[src/rtl/x_timer_ctrl_8_bit.sv]
// x_timer_ctrl_8_bit: programmable 8-bit period timer controller.
// Sequences an up-counter through IDLE/RUN/DONE with one-shot and periodic
// modes, a hold input, a terminal-count tick and a done flag.
//
// Ports:
//   i_clk, i_rst           clock, synchronous active-high reset
//   i_start, i_stop        start request, stop request (stop wins)
//   i_hold                 freezes the count while in RUN
//   i_mode                 0 = one-shot, 1 = periodic (latched on start)
//   i_period_7..0          period P, MSB first; 0 means 256 (latched on start)
//   o_count_7..0           current count, one net per bit, MSB first
//   o_busy, o_done         high in RUN / DONE
//   o_tick                 one-cycle registered pulse on terminal count
//
// Build option: define X_TIMER_CTRL_RETRIGGER_EN to let i_start in RUN
// relatch period/mode and restart the count; otherwise it is ignored.
module x_timer_ctrl_8_bit (
  input  logic i_clk,
  input  logic i_rst,
  input  logic i_start,
  input  logic i_stop,
  input  logic i_hold,
  input  logic i_mode,
  input  logic i_period_7,
  input  logic i_period_6,
  input  logic i_period_5,
  input  logic i_period_4,
  input  logic i_period_3,
  input  logic i_period_2,
  input  logic i_period_1,
  input  logic i_period_0,
  output logic o_count_7,
  output logic o_count_6,
  output logic o_count_5,
  output logic o_count_4,
  output logic o_count_3,
  output logic o_count_2,
  output logic o_count_1,
  output logic o_count_0,
  output logic o_busy,
  output logic o_done,
  output logic o_tick
);

  localparam int unsigned CNT_W = 8;

  localparam logic [1:0] ST_IDLE = 2'd0;
  localparam logic [1:0] ST_RUN  = 2'd1;
  localparam logic [1:0] ST_DONE = 2'd2;

  logic [1:0]       state_q,  state_d;
  logic [CNT_W-1:0] count_q,  count_d;
  logic [CNT_W-1:0] period_q, period_d;
  logic             mode_q,   mode_d;
  logic             tick_q,   tick_d;

  logic [CNT_W-1:0] period_in;
  logic [CNT_W-1:0] term;
  logic             restart_ok;

  assign period_in = {i_period_7, i_period_6, i_period_5, i_period_4,
                      i_period_3, i_period_2, i_period_1, i_period_0};

  // Modulo-256 subtraction makes P = 0 terminate at 255 (256 counts).
  assign term = period_q - CNT_W'(1);

`ifdef X_TIMER_CTRL_RETRIGGER_EN
  assign restart_ok = 1'b1;
`else
  assign restart_ok = (state_q != ST_RUN);
`endif

  // Next-state and datapath decode.
  always_comb begin
    state_d  = state_q;
    count_d  = count_q;
    period_d = period_q;
    mode_d   = mode_q;
    tick_d   = 1'b0;

    if (i_stop) begin
      state_d = ST_IDLE;
      count_d = '0;
    end else if (i_start && restart_ok) begin
      // Accepted start from IDLE, DONE, or RUN when retrigger is enabled.
      state_d  = ST_RUN;
      count_d  = '0;
      period_d = period_in;
      mode_d   = i_mode;
    end else begin
      case (state_q)
        ST_IDLE: count_d = '0;
        ST_RUN: begin
          if (!i_hold) begin
            if (count_q == term) begin
              tick_d = 1'b1;
              if (mode_q) count_d = '0;
              else        state_d = ST_DONE;
            end else begin
              count_d = count_q + CNT_W'(1);
            end
          end
        end
        ST_DONE: ;
        default: begin
          state_d = ST_IDLE;
          count_d = '0;
        end
      endcase
    end
  end

  // State registers with synchronous reset.
  always_ff @(posedge i_clk) begin
    if (i_rst) begin
      state_q  <= ST_IDLE;
      count_q  <= '0;
      period_q <= '0;
      mode_q   <= 1'b0;
      tick_q   <= 1'b0;
    end else begin
      state_q  <= state_d;
      count_q  <= count_d;
      period_q <= period_d;
      mode_q   <= mode_d;
      tick_q   <= tick_d;
    end
  end

  assign {o_count_7, o_count_6, o_count_5, o_count_4,
          o_count_3, o_count_2, o_count_1, o_count_0} = count_q;
  assign o_busy = (state_q == ST_RUN);
  assign o_done = (state_q == ST_DONE);
  assign o_tick = tick_q;

endmodule

[config.mk]
export PLATFORM = asap7
export DESIGN_NAME = x_timer_ctrl_8_bit
export DESIGN_NICKNAME = d
export VERILOG_FILES = /design/src/rtl/x_timer_ctrl_8_bit.sv
export SDC_FILE = /design/constraint.sdc
export NUM_CORES = 1
export LEC_CHECK = 0
export ABC_AREA = 1
export BUFFER_PORTS_ARGS = -buffer_cell BUFx2_ASAP7_75t_R
export CAP_MARGIN = 30
export CORE_ASPECT_RATIO = 0.8
export CORE_MARGIN = 1.5
export CORE_UTILIZATION = 40
export CORNER = TC
export CTS_CLUSTER_DIAMETER = 5
export CTS_CLUSTER_SIZE = 28
export DETAILED_ROUTE_END_ITERATION = 6
export PLACE_DENSITY_LB_ADDON = 0.05
export REMOVE_ABC_BUFFERS = 1
export SLEW_MARGIN = 10
export SYNTH_ARGS = -nofsm -noshare
export SYNTH_HDL_FRONTEND = slang
export SYNTH_SLANG_ARGS = --single-unit
export TNS_END_PERCENT = 100
[constraint.sdc]
# times in ps, capacitances in fF
create_clock -name i_clk -period 451 [get_ports i_clk]
set_input_delay 90.2 -clock i_clk [delete_from_list [all_inputs] [get_ports i_clk]]
set_output_delay 90.2 -clock i_clk [all_outputs]
set_load 10 [all_outputs]
=== Word level (Yosys, flattened, before mapping) ===
Cells that the tools add are included.
W data, S select, Z words.

* Add/subtract/negate cells: 2
* $mul: 0
* Divide/modulo/power cells: 0
* Magnitude comparators: 0
* Equality and inequality tests: 12
* Shift operators: 0
* Muxes and demuxes: 10
* Bitwise logic cells: 4
* Reductions and logical operators: 10

{| class="wikitable"
|+ Operators with widths
! operator !! count
|-
| $mux W8 || 3
|-
| $pmux W8 S2 || 1
|-
| $add A8 B1 Y8 const B || 1
|-
| $eq A8 B8 Y1 || 1
|-
| $reduce_and A4 Y1 || 2
|-
| $sub A8 B1 Y8 const B || 1
|-
| $mux W2 || 3
|-
| $ne A2 B1 Y1 const B || 3
|-
| $ne A3 B2 Y1 const B || 2
|-
| $reduce_or A5 Y1 || 1
|-
| $ne A2 B2 Y1 const B || 2
|-
| $not A1 Y1 || 4
|-
| $pmux W2 S2 || 1
|-
| $reduce_or A2 Y1 || 2
|-
| $ne A3 B1 Y1 const B || 1
|-
| $ne A3 B3 Y1 const B || 1
|-
| $reduce_and A3 Y1 || 1
|-
| $reduce_or A3 Y1 || 1
|-
| $eq A2 B1 Y1 const B || 1
|-
| $eq A2 B2 Y1 const B || 1
|-
| $logic_not A2 Y1 || 1
|-
| $mux W1 || 2
|-
| $reduce_and A2 Y1 || 1
|-
| $logic_and A1 B1 Y1 || 1
|}

* Register bits: 20
* Bits in latches: 0
* RAM bits: 0
* ROM bits: 0
* Input bits: 14
* Output and inout port bits: 11
* Logic and storage cells: 44
* Memories: 0

=== Logic depth before layout (Yosys ltp) ===
Gate-level depths: netlist (run 1).

* Depth after elaboration: 6
* Mapped depth: 14
* Mapped depth without buffers: 13

=== Least setup slack after synthesis (run 1) ===
OpenSTA, ideal clock, no wires.

* Kind: register -> register
* Start: register period_q[1]
* End: register count_q[6]
* Setup time: 20.4 ps
* Data arrival time: 314.7 ps
* Data required time: 430.6 ps
* Path slack: 115.9 ps
* Stages on the path, launching flop included: 10
* Path buffers: 0
* Clock period less this slack: 335.1 ps
* Path through: DFFHQNx1 NAND3x1 NOR3x1 XOR2x2 NOR2x1 NAND2x2 NOR3x2 AOI21x1 NOR2x1 NOR2x2

* Longest elaborated chain between the ends: 5
* Elaborated cells on any way between the ends: 7
* Those cells by class: add/sub (1); eq/ne (2); mux (3); reduce/logical (1)

{| class="wikitable"
|+ RTL lines
! element !! line !! text
|-
| start, declared || 53 || <nowiki>logic [CNT_W-1:0] period_q, period_d;</nowiki>
|-
| start signal, assigned || 124 || <nowiki>period_q <= period_d;</nowiki>
|-
| $sub A8 B1 Y8 * || 65 || <nowiki>assign term = period_q - CNT_W'(1);</nowiki>
|-
| $eq A8 B8 Y1 * || 95 || <nowiki>if (count_q == term) begin</nowiki>
|-
| $mux W8 || 95 ||
|-
| $mux W8 || 94 || <nowiki>if (!i_hold) begin</nowiki>
|-
| $pmux W8 S2 || 91 || <nowiki>case (state_q)</nowiki>
|-
| end signal, assigned || 123 || <nowiki>count_q <= count_d;</nowiki>
|-
| end, declared || 52 || <nowiki>logic [CNT_W-1:0] count_q, count_d;</nowiki>
|}

Mark *: on every way between the ends. The rest lies on a longest branch, timed or not. The select of a mux whose other input is x is not followed.
A chain may end at the register's enable or synchronous reset.

=== Worst setup path after layout (run 1) ===
* Start: register period_q[1]
* End: register count_q[5]

Same word-level chain as after synthesis.

==> impl_metrics.py, run 1 <==
metrics = {
    "global_route": {
        "grt_pass1_wl_um": 680,
        "grt_start_max_net_pins": 12,
        "grtUsageTotal_pct": 4.789,
        "grt_pass1_vias": 1458,
        "globalRouteOverflowTotal": 0,
    },
    "floorplanning": {
        "pin_count": 25,
        "num_rows": 24,
        "coreArea_um2": 53.89,
        "floorplan.initialDensity_pct": 41.72,
        "die_x_um": 11.38,
        "die_area_um2": 110.5,
        "fp.dieH_um": 9.705,
    },
    "place": {
        "place_ws_ps": 95.89,
        "hpwl_um": 335.9,
        "place_congestion": 0.5126,
        "port_buffers": 24,
    },
    "synth": {
        "synth_common_cells": "29 x INVx1, 22 x NOR2x1, 20 x DFFHQNx1, 13 x XOR2x2, 11 x OAI21x1",
        "ys_warn_count": 1,
        "synthTopCellsByArea": "DFFHQNx1 26%, XOR2x2 9.3%, NOR2x1 8.6%",
        "async_reset_ff_share_pct": 0,
        "yosysTopAreaCell": "DFFHQNx1",
        "synthCells": 180,
        "ys.flop_type": "DFFHQNx1",
        "yosysMostFrequentCell": "INVx1",
        "synthDistinctLibCells": 28,
        "avgSynthCellArea_um2": 0.1249,
        "synth_seq_area_share_pct": 25.94,
        "synth-seq-cells": 20,
        "synth_top_area_share_pct": 25.94,
        "syn_area_um2": 22.48,
    },
    "clock_network": {
        "htree_levels": 1,
        "clockBufferDepth": 2,
        "cts_setup_buffers": 0,
        "cts_root_buf": "BUFx2",
        "clkSinkCount": 20,
        "insertion_delay_ps": 49,
        "holdBufCountCts": 0,
        "cts.clk_slew.worst_paths_ps": 39,
        "cts_tree": "built",
        "cts_resized": 0,
        "cts_buffers": 3,
    },
    "worst_setup_path": {
        "worstPathArrival_ps": 391,
        "worstPathMaxFanout": 8,
        "endpoint_kind": "register",
        "rr_worst_depth": 9,
        "crit_slowest_cell": "DFFHQNx1",
        "worstPathRequired_ps": 489,
        "cp_common_cell": "NOR2x1",
        "critPathKind": "register to register",
        "crit_path_start_kind": "register",
        "critPathMaxStageDelay_ps": 78,
        "worstSetupStartpoint": "period_q[1]$_SDFFE_PP0P_",
        "r2r_start": "period_q[1]$_SDFFE_PP0P_",
        "path_cells": "NAND3x1, NOR3x1, XOR2x2, NOR2x1, NAND2x2, NOR3x2, AOI21x1, NOR2x1, NOR2x2",
    },
    "sta": {
        "worst_pin_slew_ps": 93.54,
        "drv_slew": 0,
        "tns_ps": 0,
        "fin_crit_ps": 352.3,
        "max_freq_mhz": 2839,
        "finalSetupViolations": 0,
        "min_period_over_period_pct": 78.11,
        "hold_violations": 0,
        "rsz0062_at_grt": "false",
        "fin_skew_ps": 4.681,
        "timing.slew.headroom_pct": 70.77,
        "worst_slack_ps": 98.74,
    },
    "power": {
        "leakagePower_uw": 0.02130,
        "vdd_drop_max_mv": 1.284,
        "power_density_nw_per_um2": 4920,
    },
    "finish": {
        "num-nets-final": 220,
        "areaGrowthSynthToFinish_pct": 14.14,
        "fill_cells": 302,
        "diodes": 0,
        "drive_gt1_share_pct": 35.61,
    },
    "detailed_routing": {
        "drt_iter0_drc": 35,
        "dr.pass1.iters": 3,
        "wirelength_um": 402,
        "drc": 0,
        "via_per_inst": 5.854,
        "wl_per_cell_um": 1.589,
        "vias": 1481,
        "ant_nets": 0,
    },
    "worst_hold_path": {
        "min-delay-start": "i_rst",
        "whs_path_depth": 3,
        "min_path_type": "input pin to register",
    },
    "outcome": {
        "status": "finished, final reports clean",
    },
    "flow_run": {
        "maxCapViolCount": 0,
    },
}
cell families after synthesis:
group                  count (synthesis)  synth area share, %
buffers and inverters                 34                7.652
AO/OA/AOI/OAI                         32                16.15
AND/OR/NAND/NOR                       73                34.89
XOR/XNOR                              21                15.37
flip-flops                            20                25.94
per-stage QoR:
| stage | power [µW] | cell area (µm²) | hold slack (ps) | utilization, % | instances |
|---|---|---|---|---|---|
| after global placement | 99.87 | 25.33 | 83.75 | 47.00 | 249 |
| final | 126.2 | 25.66 | 66.70 | 47.62 | 253 |
| after floorplan | 94.53 | 22.18 | 80.01 | - | 177 |
| after global routing | 130.2 | 25.66 | 66.30 | 47.62 | 253 |
| after detailed placement | 100.0 | 25.33 | 83.31 | 47.00 | 249 |
| after CTS | 127.3 | 25.66 | 65.90 | 47.62 | 253 |
final timing paths:
path | endpoint | slack (ps)
min reg2reg | period_q[7]$_SDFFE_PP0P_ | 83
max | count_q[5]$_SDFFE_PP0P_ | 99
max reg2reg | count_q[5]$_SDFFE_PP0P_ | 99
min | state_q[0]$_SDFFE_PP0P_ | 67
cells in the final DEF, fill, tap and decap left out, drive strengths merged, types with 4 or more instances in the layout:
cell type / instances
AND2: 4
AND3: 5
AO21: 4
AOI21: 8
BUF: 28
DFFHQN: 20
INV: 31
NAND2: 14
NAND3: 5
NOR2: 30
OA211: 9
OAI21: 11
OR3: 9
XOR2: 19
cell type report:
cell class	count	area (µm²)	area share, %
inverter	31	1.414	5.511
timing repair buffer	24	1.750	6.818
tap	48	1.400	5.455
clock buffer	4	0.3353	1.307
multi-input combinational	126	14.93	58.18
sequential	20	5.832	22.73
sequential cells by signal (all words and copies together), names as in the netlist:
register  cells
period_q      8
mode_q        1
state_q       2
count_q       8
o_tick        1
routing by layer:
metal  track usage [%]  wire, µm
M7                   0         0
M6                   0         0
M5               1.213        14
M4               1.897        26
M3               9.250       195
M2               10.91       165
critical path, delay by kind of cell (launching register included):
kind,cells,cell delay (ps)
flip-flops,1,78
AND/OR/NAND/NOR,7,174
XOR/XNOR,1,40
AO/OA/AOI/OAI,1,47
report_power, final:
part | internal, µW | switching [µW]
Combinational | 17.9 | 22.3
Sequential | 54.4 | 2.75
Clock | 10.9 | 17.9
Note: power is estimated with default switching activity, not from simulation.
==> inputs of run 2 (changes only) <==
--- a/config.mk
+++ b/config.mk
@@ -5,7 +5,7 @@
 export SDC_FILE = /design/constraint.sdc
 export NUM_CORES = 1
 export LEC_CHECK = 0
-export ABC_AREA = 1
+export ABC_AREA = 0
 export BUFFER_PORTS_ARGS = -buffer_cell BUFx2_ASAP7_75t_R
 export CAP_MARGIN = 30
 export CORE_ASPECT_RATIO = 0.8
==> constraint.sdc (replaced) <==
# times in ps, capacitances in fF
create_clock -name i_clk -period 350 [get_ports i_clk]
set_input_delay 70 -clock i_clk [delete_from_list [all_inputs] [get_ports i_clk]]
set_output_delay 70 -clock i_clk [all_outputs]
set_load 10 [all_outputs]
==> run 2 against run 1 <==
Effect of this change:
- worst setup slack lost 79 ps
- utilization rose by 0.37 points
- synthesized cell count down 23%
- design area fell by 16%
- via count fell by 3.7%
- first-iteration DRC count grew 5.7%
- die area down 13%
- synthesized area fell by 18%
- clock skew rose by 0.23 ps
==> impl_metrics.py, run 2 <==
metrics = {
    "floorplanning": {
        "die_area_um2": 96.25,
        "num_rows": 22,
        "coreArea_um2": 44.91,
        "pin_count": 25,
        "fp.dieH_um": 9.080,
        "floorplan.initialDensity_pct": 41.17,
        "die_x_um": 10.60,
    },
    "synth": {
        "synth_common_cells": "20 x DFFHQNx1, 17 x INVx1, 10 x NAND2x1, 10 x OA211x2, 9 x AND3x1",
        "synthCells": 139,
        "synth-seq-cells": 20,
        "synthDistinctLibCells": 30,
        "avgSynthCellArea_um2": 0.1330,
        "synth_top_area_share_pct": 31.55,
        "synth_seq_area_share_pct": 31.55,
        "yosysTopAreaCell": "DFFHQNx1",
        "yosysMostFrequentCell": "DFFHQNx1",
        "synthTopCellsByArea": "DFFHQNx1 32%, XNOR2x2 6.9%, OA211x2 6.3%",
        "ys_warn_count": 1,
        "async_reset_ff_share_pct": 0,
        "ys.flop_type": "DFFHQNx1",
        "syn_area_um2": 18.49,
    },
    "clock_network": {
        "cts_buffers": 3,
        "clockBufferDepth": 2,
        "cts_setup_buffers": 0,
        "htree_levels": 1,
        "cts_root_buf": "BUFx2",
        "cts_resized": 0,
        "holdBufCountCts": 0,
        "cts_tree": "built",
        "insertion_delay_ps": 49,
        "cts.clk_slew.worst_paths_ps": 40,
        "clkSinkCount": 20,
    },
    "worst_setup_path": {
        "r2r_start": "period_q[1]$_SDFFE_PP0P_",
        "crit_slowest_cell": "DFFHQNx1",
        "critPathKind": "register to register",
        "reg2reg_to": "count_q[7]$_SDFFE_PP0P_",
        "cp_common_cell": "OA31x2",
        "crit_path_start_kind": "register",
        "critPathTopFamily": "compound AO/OA/AOI/OAI gates",
        "worstSetupStartpoint": "period_q[1]$_SDFFE_PP0P_",
        "worstPathArrival_ps": 379,
        "rr_worst_depth": 7,
        "critPathMaxStageDelay_ps": 78,
        "critPathCapture": "count_q[7]$_SDFFE_PP0P_",
        "endpoint_kind": "register",
        "worstPathMaxFanout": 10,
        "cp_num_buf_inv": 1,
        "regToRegSetupSlack_ps": 20,
        "crit_cells": 7,
        "worstPathRequired_ps": 399,
        "path_cells": "AND4x1, BUFx3, AOI21x1, OR4x1, OA31x2, OA211x2, OA31x2",
    },
    "finish": {
        "areaGrowthSynthToFinish_pct": 16.56,
        "layout_common_cells": "27 x BUFx2, 20 x DFFHQNx1, 17 x INVx1, 10 x NAND2x1, 10 x OA211x2",
        "fill_cells": 247,
        "mostFrequentLayoutCell": "BUFx2",
        "multi_input_area_um2": 11.47,
        "diodes": 0,
        "reg.largest.list": "count_q x8, period_q x8, state_q x2",
        "num-nets-final": 179,
        "final_util_pct": 47.99,
        "drive_gt1_share_pct": 40.85,
        "regArea_um2": 5.832,
        "final_area_um2": 21.55,
    },
    "power": {
        "sequentialPowerShare_pct": 50.0,
        "power_density_nw_per_um2": 6742,
        "leakagePower_uw": 0.01778,
        "vdd_drop_max_mv": 1.669,
        "pwr-share-comb_pct": 26.7,
        "p_sw_uw": 45.30,
        "power_uw": 145.3,
        "p_clk_share_pct": 23.3,
        "p_sw_share_pct": 31.18,
        "power.internal_uw": 99.97,
    },
    "global_route": {
        "grtUsageTotal_pct": 4.865,
        "grt_pass1_wl_um": 598,
        "grt_start_max_net_pins": 19,
        "grt_pass1_vias": 1330,
        "globalRouteOverflowTotal": 0,
    },
    "sta": {
        "drv_slew": 0,
        "timing.slew.headroom_pct": 51.80,
        "fin_skew_ps": 4.911,
        "worst_pin_slew_ps": 154.2,
        "max_freq_mhz": 3032,
        "finalSetupViolations": 0,
        "worst_slack_ps": 20.19,
        "hold_violations": 0,
        "min_period_over_period_pct": 94.23,
        "rsz0062_at_grt": "false",
        "tns_ps": 0,
        "fin_crit_ps": 329.8,
    },
    "place": {
        "place_area_um2": 21.26,
        "port_buffers": 24,
        "place_congestion": 0.5008,
        "hpwl_um": 288.9,
        "place_ws_ps": 28.00,
    },
    "detailed_routing": {
        "wirelength_um": 365,
        "route.m4.wl_um": 41,
        "vias": 1426,
        "route.m3.wl_um": 173,
        "wl_m2_um": 138,
        "via_per_inst": 6.856,
        "dr.max_layer_used": "M5",
        "ant_nets": 0,
        "drt_iter0_drc": 37,
        "dr.pass1.iters": 3,
        "drc": 0,
        "wl_per_cell_um": 1.755,
    },
    "flow_run": {
        "maxCapViolCount": 0,
    },
    "worst_hold_path": {
        "min_path_type": "input pin to register",
    },
    "outcome": {
        "status": "finished, final reports clean",
    },
}
run 2: layout make-up:
type / instances / area share (%)
Multi-Input combinational cell: 97 / 53.25
Sequential cell: 20 / 27.06
Timing Repair Buffer: 26 / 8.931
Tap cell: 44 / 5.954
Inverter: 17 / 3.451
Clock buffer: 3 / 1.015
Clock inverter: 1 / 0.3383
run 2: layer usage:
metal | global-route usage [%] | up-vias
M1 | - | 560
M2 | 10.13 | 758
M3 | 9.852 | 94
M4 | 2.491 | 14
M5 | 1.132 | 0
M6 | 0 | 0
M7 | 0 | -
run 2: worst min-delay path by stage:
stage	to	cells after the start	slack [ps]	start
2_1_floorplan	state_q[0]$_SDFFE_PP0P_	2	76	i_start
3_3_place_gp	state_q[1]$_SDFFE_PP0P_	2	83	state_q[1]$_SDFFE_PP0P_
3_5_place_dp	count_q[6]$_SDFFE_PP0P_	2	84	count_q[6]$_SDFFE_PP0P_
4_1_cts	state_q[0]$_SDFFE_PP0P_	3	35	i_start
5_1_grt	state_q[0]$_SDFFE_PP0P_	3	34	i_start
6_report	state_q[0]$_SDFFE_PP0P_	3	35	i_start
run 2: tightest hold or removal path: cells and delay by family:
family / cells / cell delay [ps]
buf+inv: 1 / 17
compound gates: 1 / 11
simple gates: 1 / 8
run 2: per-stage QoR:
stage	instances	hold WS (ps)
after floorplan	134	76.49
after global placement	204	83.02
after detailed placement	204	83.76
after CTS	208	35.35
after global routing	208	34.48
final	208	35.39
run 2: power groups by stage:
stage | clock, µW | sequential (µW) | combinational, µW
finish | 33.8 | 72.6 | 38.8
global route | 35.5 | 72.8 | 40.7
CTS | 33.9 | 72.7 | 39.0
detailed placement | 0 | 75.7 | 38.8
global placement | 0 | 75.8 | 38.2
floorplan | 0 | 75.5 | 31.8
run 2: cell families after synthesis:
group / Yosys count / share of synthesized area (%)
buf+inv: 22 / 6.388
compound gates: 37 / 25.47
flops: 20 / 31.55
xor+xnor: 11 / 9.621
simple gates: 49 / 26.97
==> inputs of run 3 (changes only) <==
--- a/config.mk
+++ b/config.mk
@@ -17,7 +17,7 @@
 export DETAILED_ROUTE_END_ITERATION = 6
 export PLACE_DENSITY_LB_ADDON = 0.05
 export REMOVE_ABC_BUFFERS = 1
-export SLEW_MARGIN = 10
+export SLEW_MARGIN = 20
 export SYNTH_ARGS = -nofsm -noshare
 export SYNTH_HDL_FRONTEND = slang
 export SYNTH_SLANG_ARGS = --single-unit
==> constraint.sdc (replaced) <==
# times in ps, capacitances in fF
create_clock -name i_clk -period 410 [get_ports i_clk]
set_input_delay 82 -clock i_clk [delete_from_list [all_inputs] [get_ports i_clk]]
set_output_delay 82 -clock i_clk [all_outputs]
set_load 10 [all_outputs]
==> run 3 against run 2 <==
Effect of this change:
- worst setup slack better by 42 ps
- clock skew down 0.36 ps
- utilization down 0.39 points
- sequential cell count unchanged
- die area unchanged
- critical endpoint unchanged
- hold slack better by 14 ps
- final cell count down 0.96%
- highest routed layer unchanged
- critical path type unchanged
==> impl_metrics.py, run 3 (synthesis results as in run 2) <==
metrics = {
    "outcome": {
        "status": "finished, final reports clean",
    },
    "clock_network": {
        "clockBufferDepth": 2,
        "holdBufCountCts": 0,
        "cts_resized": 0,
        "htree_levels": 1,
        "cts_tree": "built",
        "cts_buffers": 3,
        "cts_root_buf": "BUFx2",
        "cts.clk_slew.worst_paths_ps": 39,
        "clkSinkCount": 20,
        "insertion_delay_ps": 49,
        "cts_setup_buffers": 0,
    },
    "detailed_routing": {
        "wirelength_um": 367,
        "via_per_inst": 6.689,
        "drt_iter0_drc": 25,
        "ant_nets": 0,
        "wl_m2_um": 151,
        "dr.pass1.iters": 4,
        "wl_per_cell_um": 1.782,
        "route.m4.wl_um": 33,
        "vias": 1378,
        "drc": 0,
        "route.m3.wl_um": 171,
    },
    "sta": {
        "fin_skew_ps": 4.555,
        "worst_pin_slew_ps": 149.3,
        "finalSetupViolations": 0,
        "timing.slew.headroom_pct": 53.35,
        "rsz0062_at_grt": "false",
        "tns_ps": 0,
        "max_freq_mhz": 2876,
        "hold_violations": 0,
        "worst_slack_ps": 62.28,
        "fin_crit_ps": 347.7,
        "min_period_over_period_pct": 84.81,
        "drv_slew": 0,
    },
    "power": {
        "leakagePower_uw": 0.01752,
        "vdd_drop_max_mv": 1.407,
        "power_density_nw_per_um2": 5727,
        "power_uw": 122.4,
    },
    "worst_setup_path": {
        "cp_common_cell": "OA31x2",
        "path_cells": "AND4x1, XNOR2x1, AO211x2, OA31x2, AND5x2, OA31x2",
        "cp_num_buf_inv": 0,
        "crit_cells": 6,
        "critPathTopFamily": "simple AND/OR/NAND/NOR gates",
        "critPathKind": "register to register",
        "endpoint_kind": "register",
        "rr_worst_depth": 6,
        "worstPathRequired_ps": 447,
        "crit_path_start_kind": "register",
        "worstPathArrival_ps": 385,
        "crit_slowest_cell": "DFFHQNx1",
        "worstPathMaxFanout": 10,
        "critPathMaxStageDelay_ps": 78,
    },
    "place": {
        "dp_cells": 202,
        "place_ws_ps": 66.97,
        "place_congestion": 0.5110,
        "port_buffers": 24,
        "place_area_um2": 21.08,
        "hpwl_um": 285.6,
    },
    "global_route": {
        "use_m3_pct": 9.413,
        "grt_start_max_net_pins": 19,
        "grtUsagem2_pct": 10.47,
        "grtUsageTotal_pct": 4.828,
        "globalRouteOverflowTotal": 0,
        "grt_pass1_wl_um": 585,
        "m4_usage_pct": 2.448,
        "grt_pass1_vias": 1278,
        "grt.busiest_layer": "M2",
    },
    "finish": {
        "areaGrowthSynthToFinish_pct": 15.62,
        "reg.largest.list": "count_q x8, period_q x8, state_q x2",
        "drive_gt1_share_pct": 40.12,
        "final_area_um2": 21.37,
        "finalNonFillerCells": 206,
        "layout_common_cells": "27 x BUFx2, 20 x DFFHQNx1, 17 x INVx1, 10 x NAND2x1, 10 x OA211x2",
        "num-nets-final": 177,
        "diodes": 0,
        "mostFrequentLayoutCell": "BUFx2",
        "fill_cells": 257,
    },
    "floorplanning": {
        "coreArea_um2": 44.91,
        "pin_count": 25,
        "die_area_um2": 96.25,
        "floorplan.initialDensity_pct": 41.17,
        "num_rows": 22,
        "fp.dieH_um": 9.080,
        "die_x_um": 10.60,
    },
    "flow_run": {
        "maxCapViolCount": 0,
    },
    "worst_hold_path": {
        "whs_path_depth": 3,
        "min_path_type": "input pin to register",
    },
}
run 3: cell types whose count changed in the layout (fill, tap and decap cells not counted):
cell / delta
BUFx3: -2
run 3: worst paths after layout:
check,slack [ps],start,end
setup reg to reg,62,period_q[1]$_SDFFE_PP0P_,count_q[7]$_SDFFE_PP0P_
hold / removal,49,i_start,state_q[0]$_SDFFE_PP0P_
hold reg to reg,84,state_q[1]$_SDFFE_PP0P_,state_q[1]$_SDFFE_PP0P_
setup / recovery,62,period_q[1]$_SDFFE_PP0P_,count_q[7]$_SDFFE_PP0P_
run 3: layer usage:
metal | vias up | share of wire (%)
M1 | 556 | -
M2 | 726 | 41
M3 | 82 | 47
M4 | 14 | 9.0
M5 | 0 | 2.7
M6 | 0 | 0
M7 | - | 0
run 3: cell type report:
type,count,area (µm²),share of cell area (%)
multi-input cells,97,11.47,53.68
flip-flops and latches,20,5.832,27.29
repair buffers,24,1.750,8.186
well taps,44,1.283,6.003
inverters,17,0.7436,3.479
clock buffers,3,0.2187,1.023
clock inverters,1,0.07290,0.3411
run 3: worst min-delay path, cell delays in order:
cell	delay, ps
BUFx2	17
OAI21x1	11
NOR2x1	8
run 3: power by group:
group          switching [µW]  total, µW  internal (µW)
registers                2.57       62.2           59.7
clock network            19.6       28.2           8.63
logic                    15.7       32.0           16.3
total                    37.8        122           84.6
run 3: metrics by stage:
stage / hold WS (ps) / util [%]
after global routing: 46.60 / 47.60
final: 48.90 / 47.60
after global placement: 83.15 / 46.95
after detailed placement: 84.49 / 46.95
after floorplan: 79.00 / -
after CTS: 47.44 / 47.60
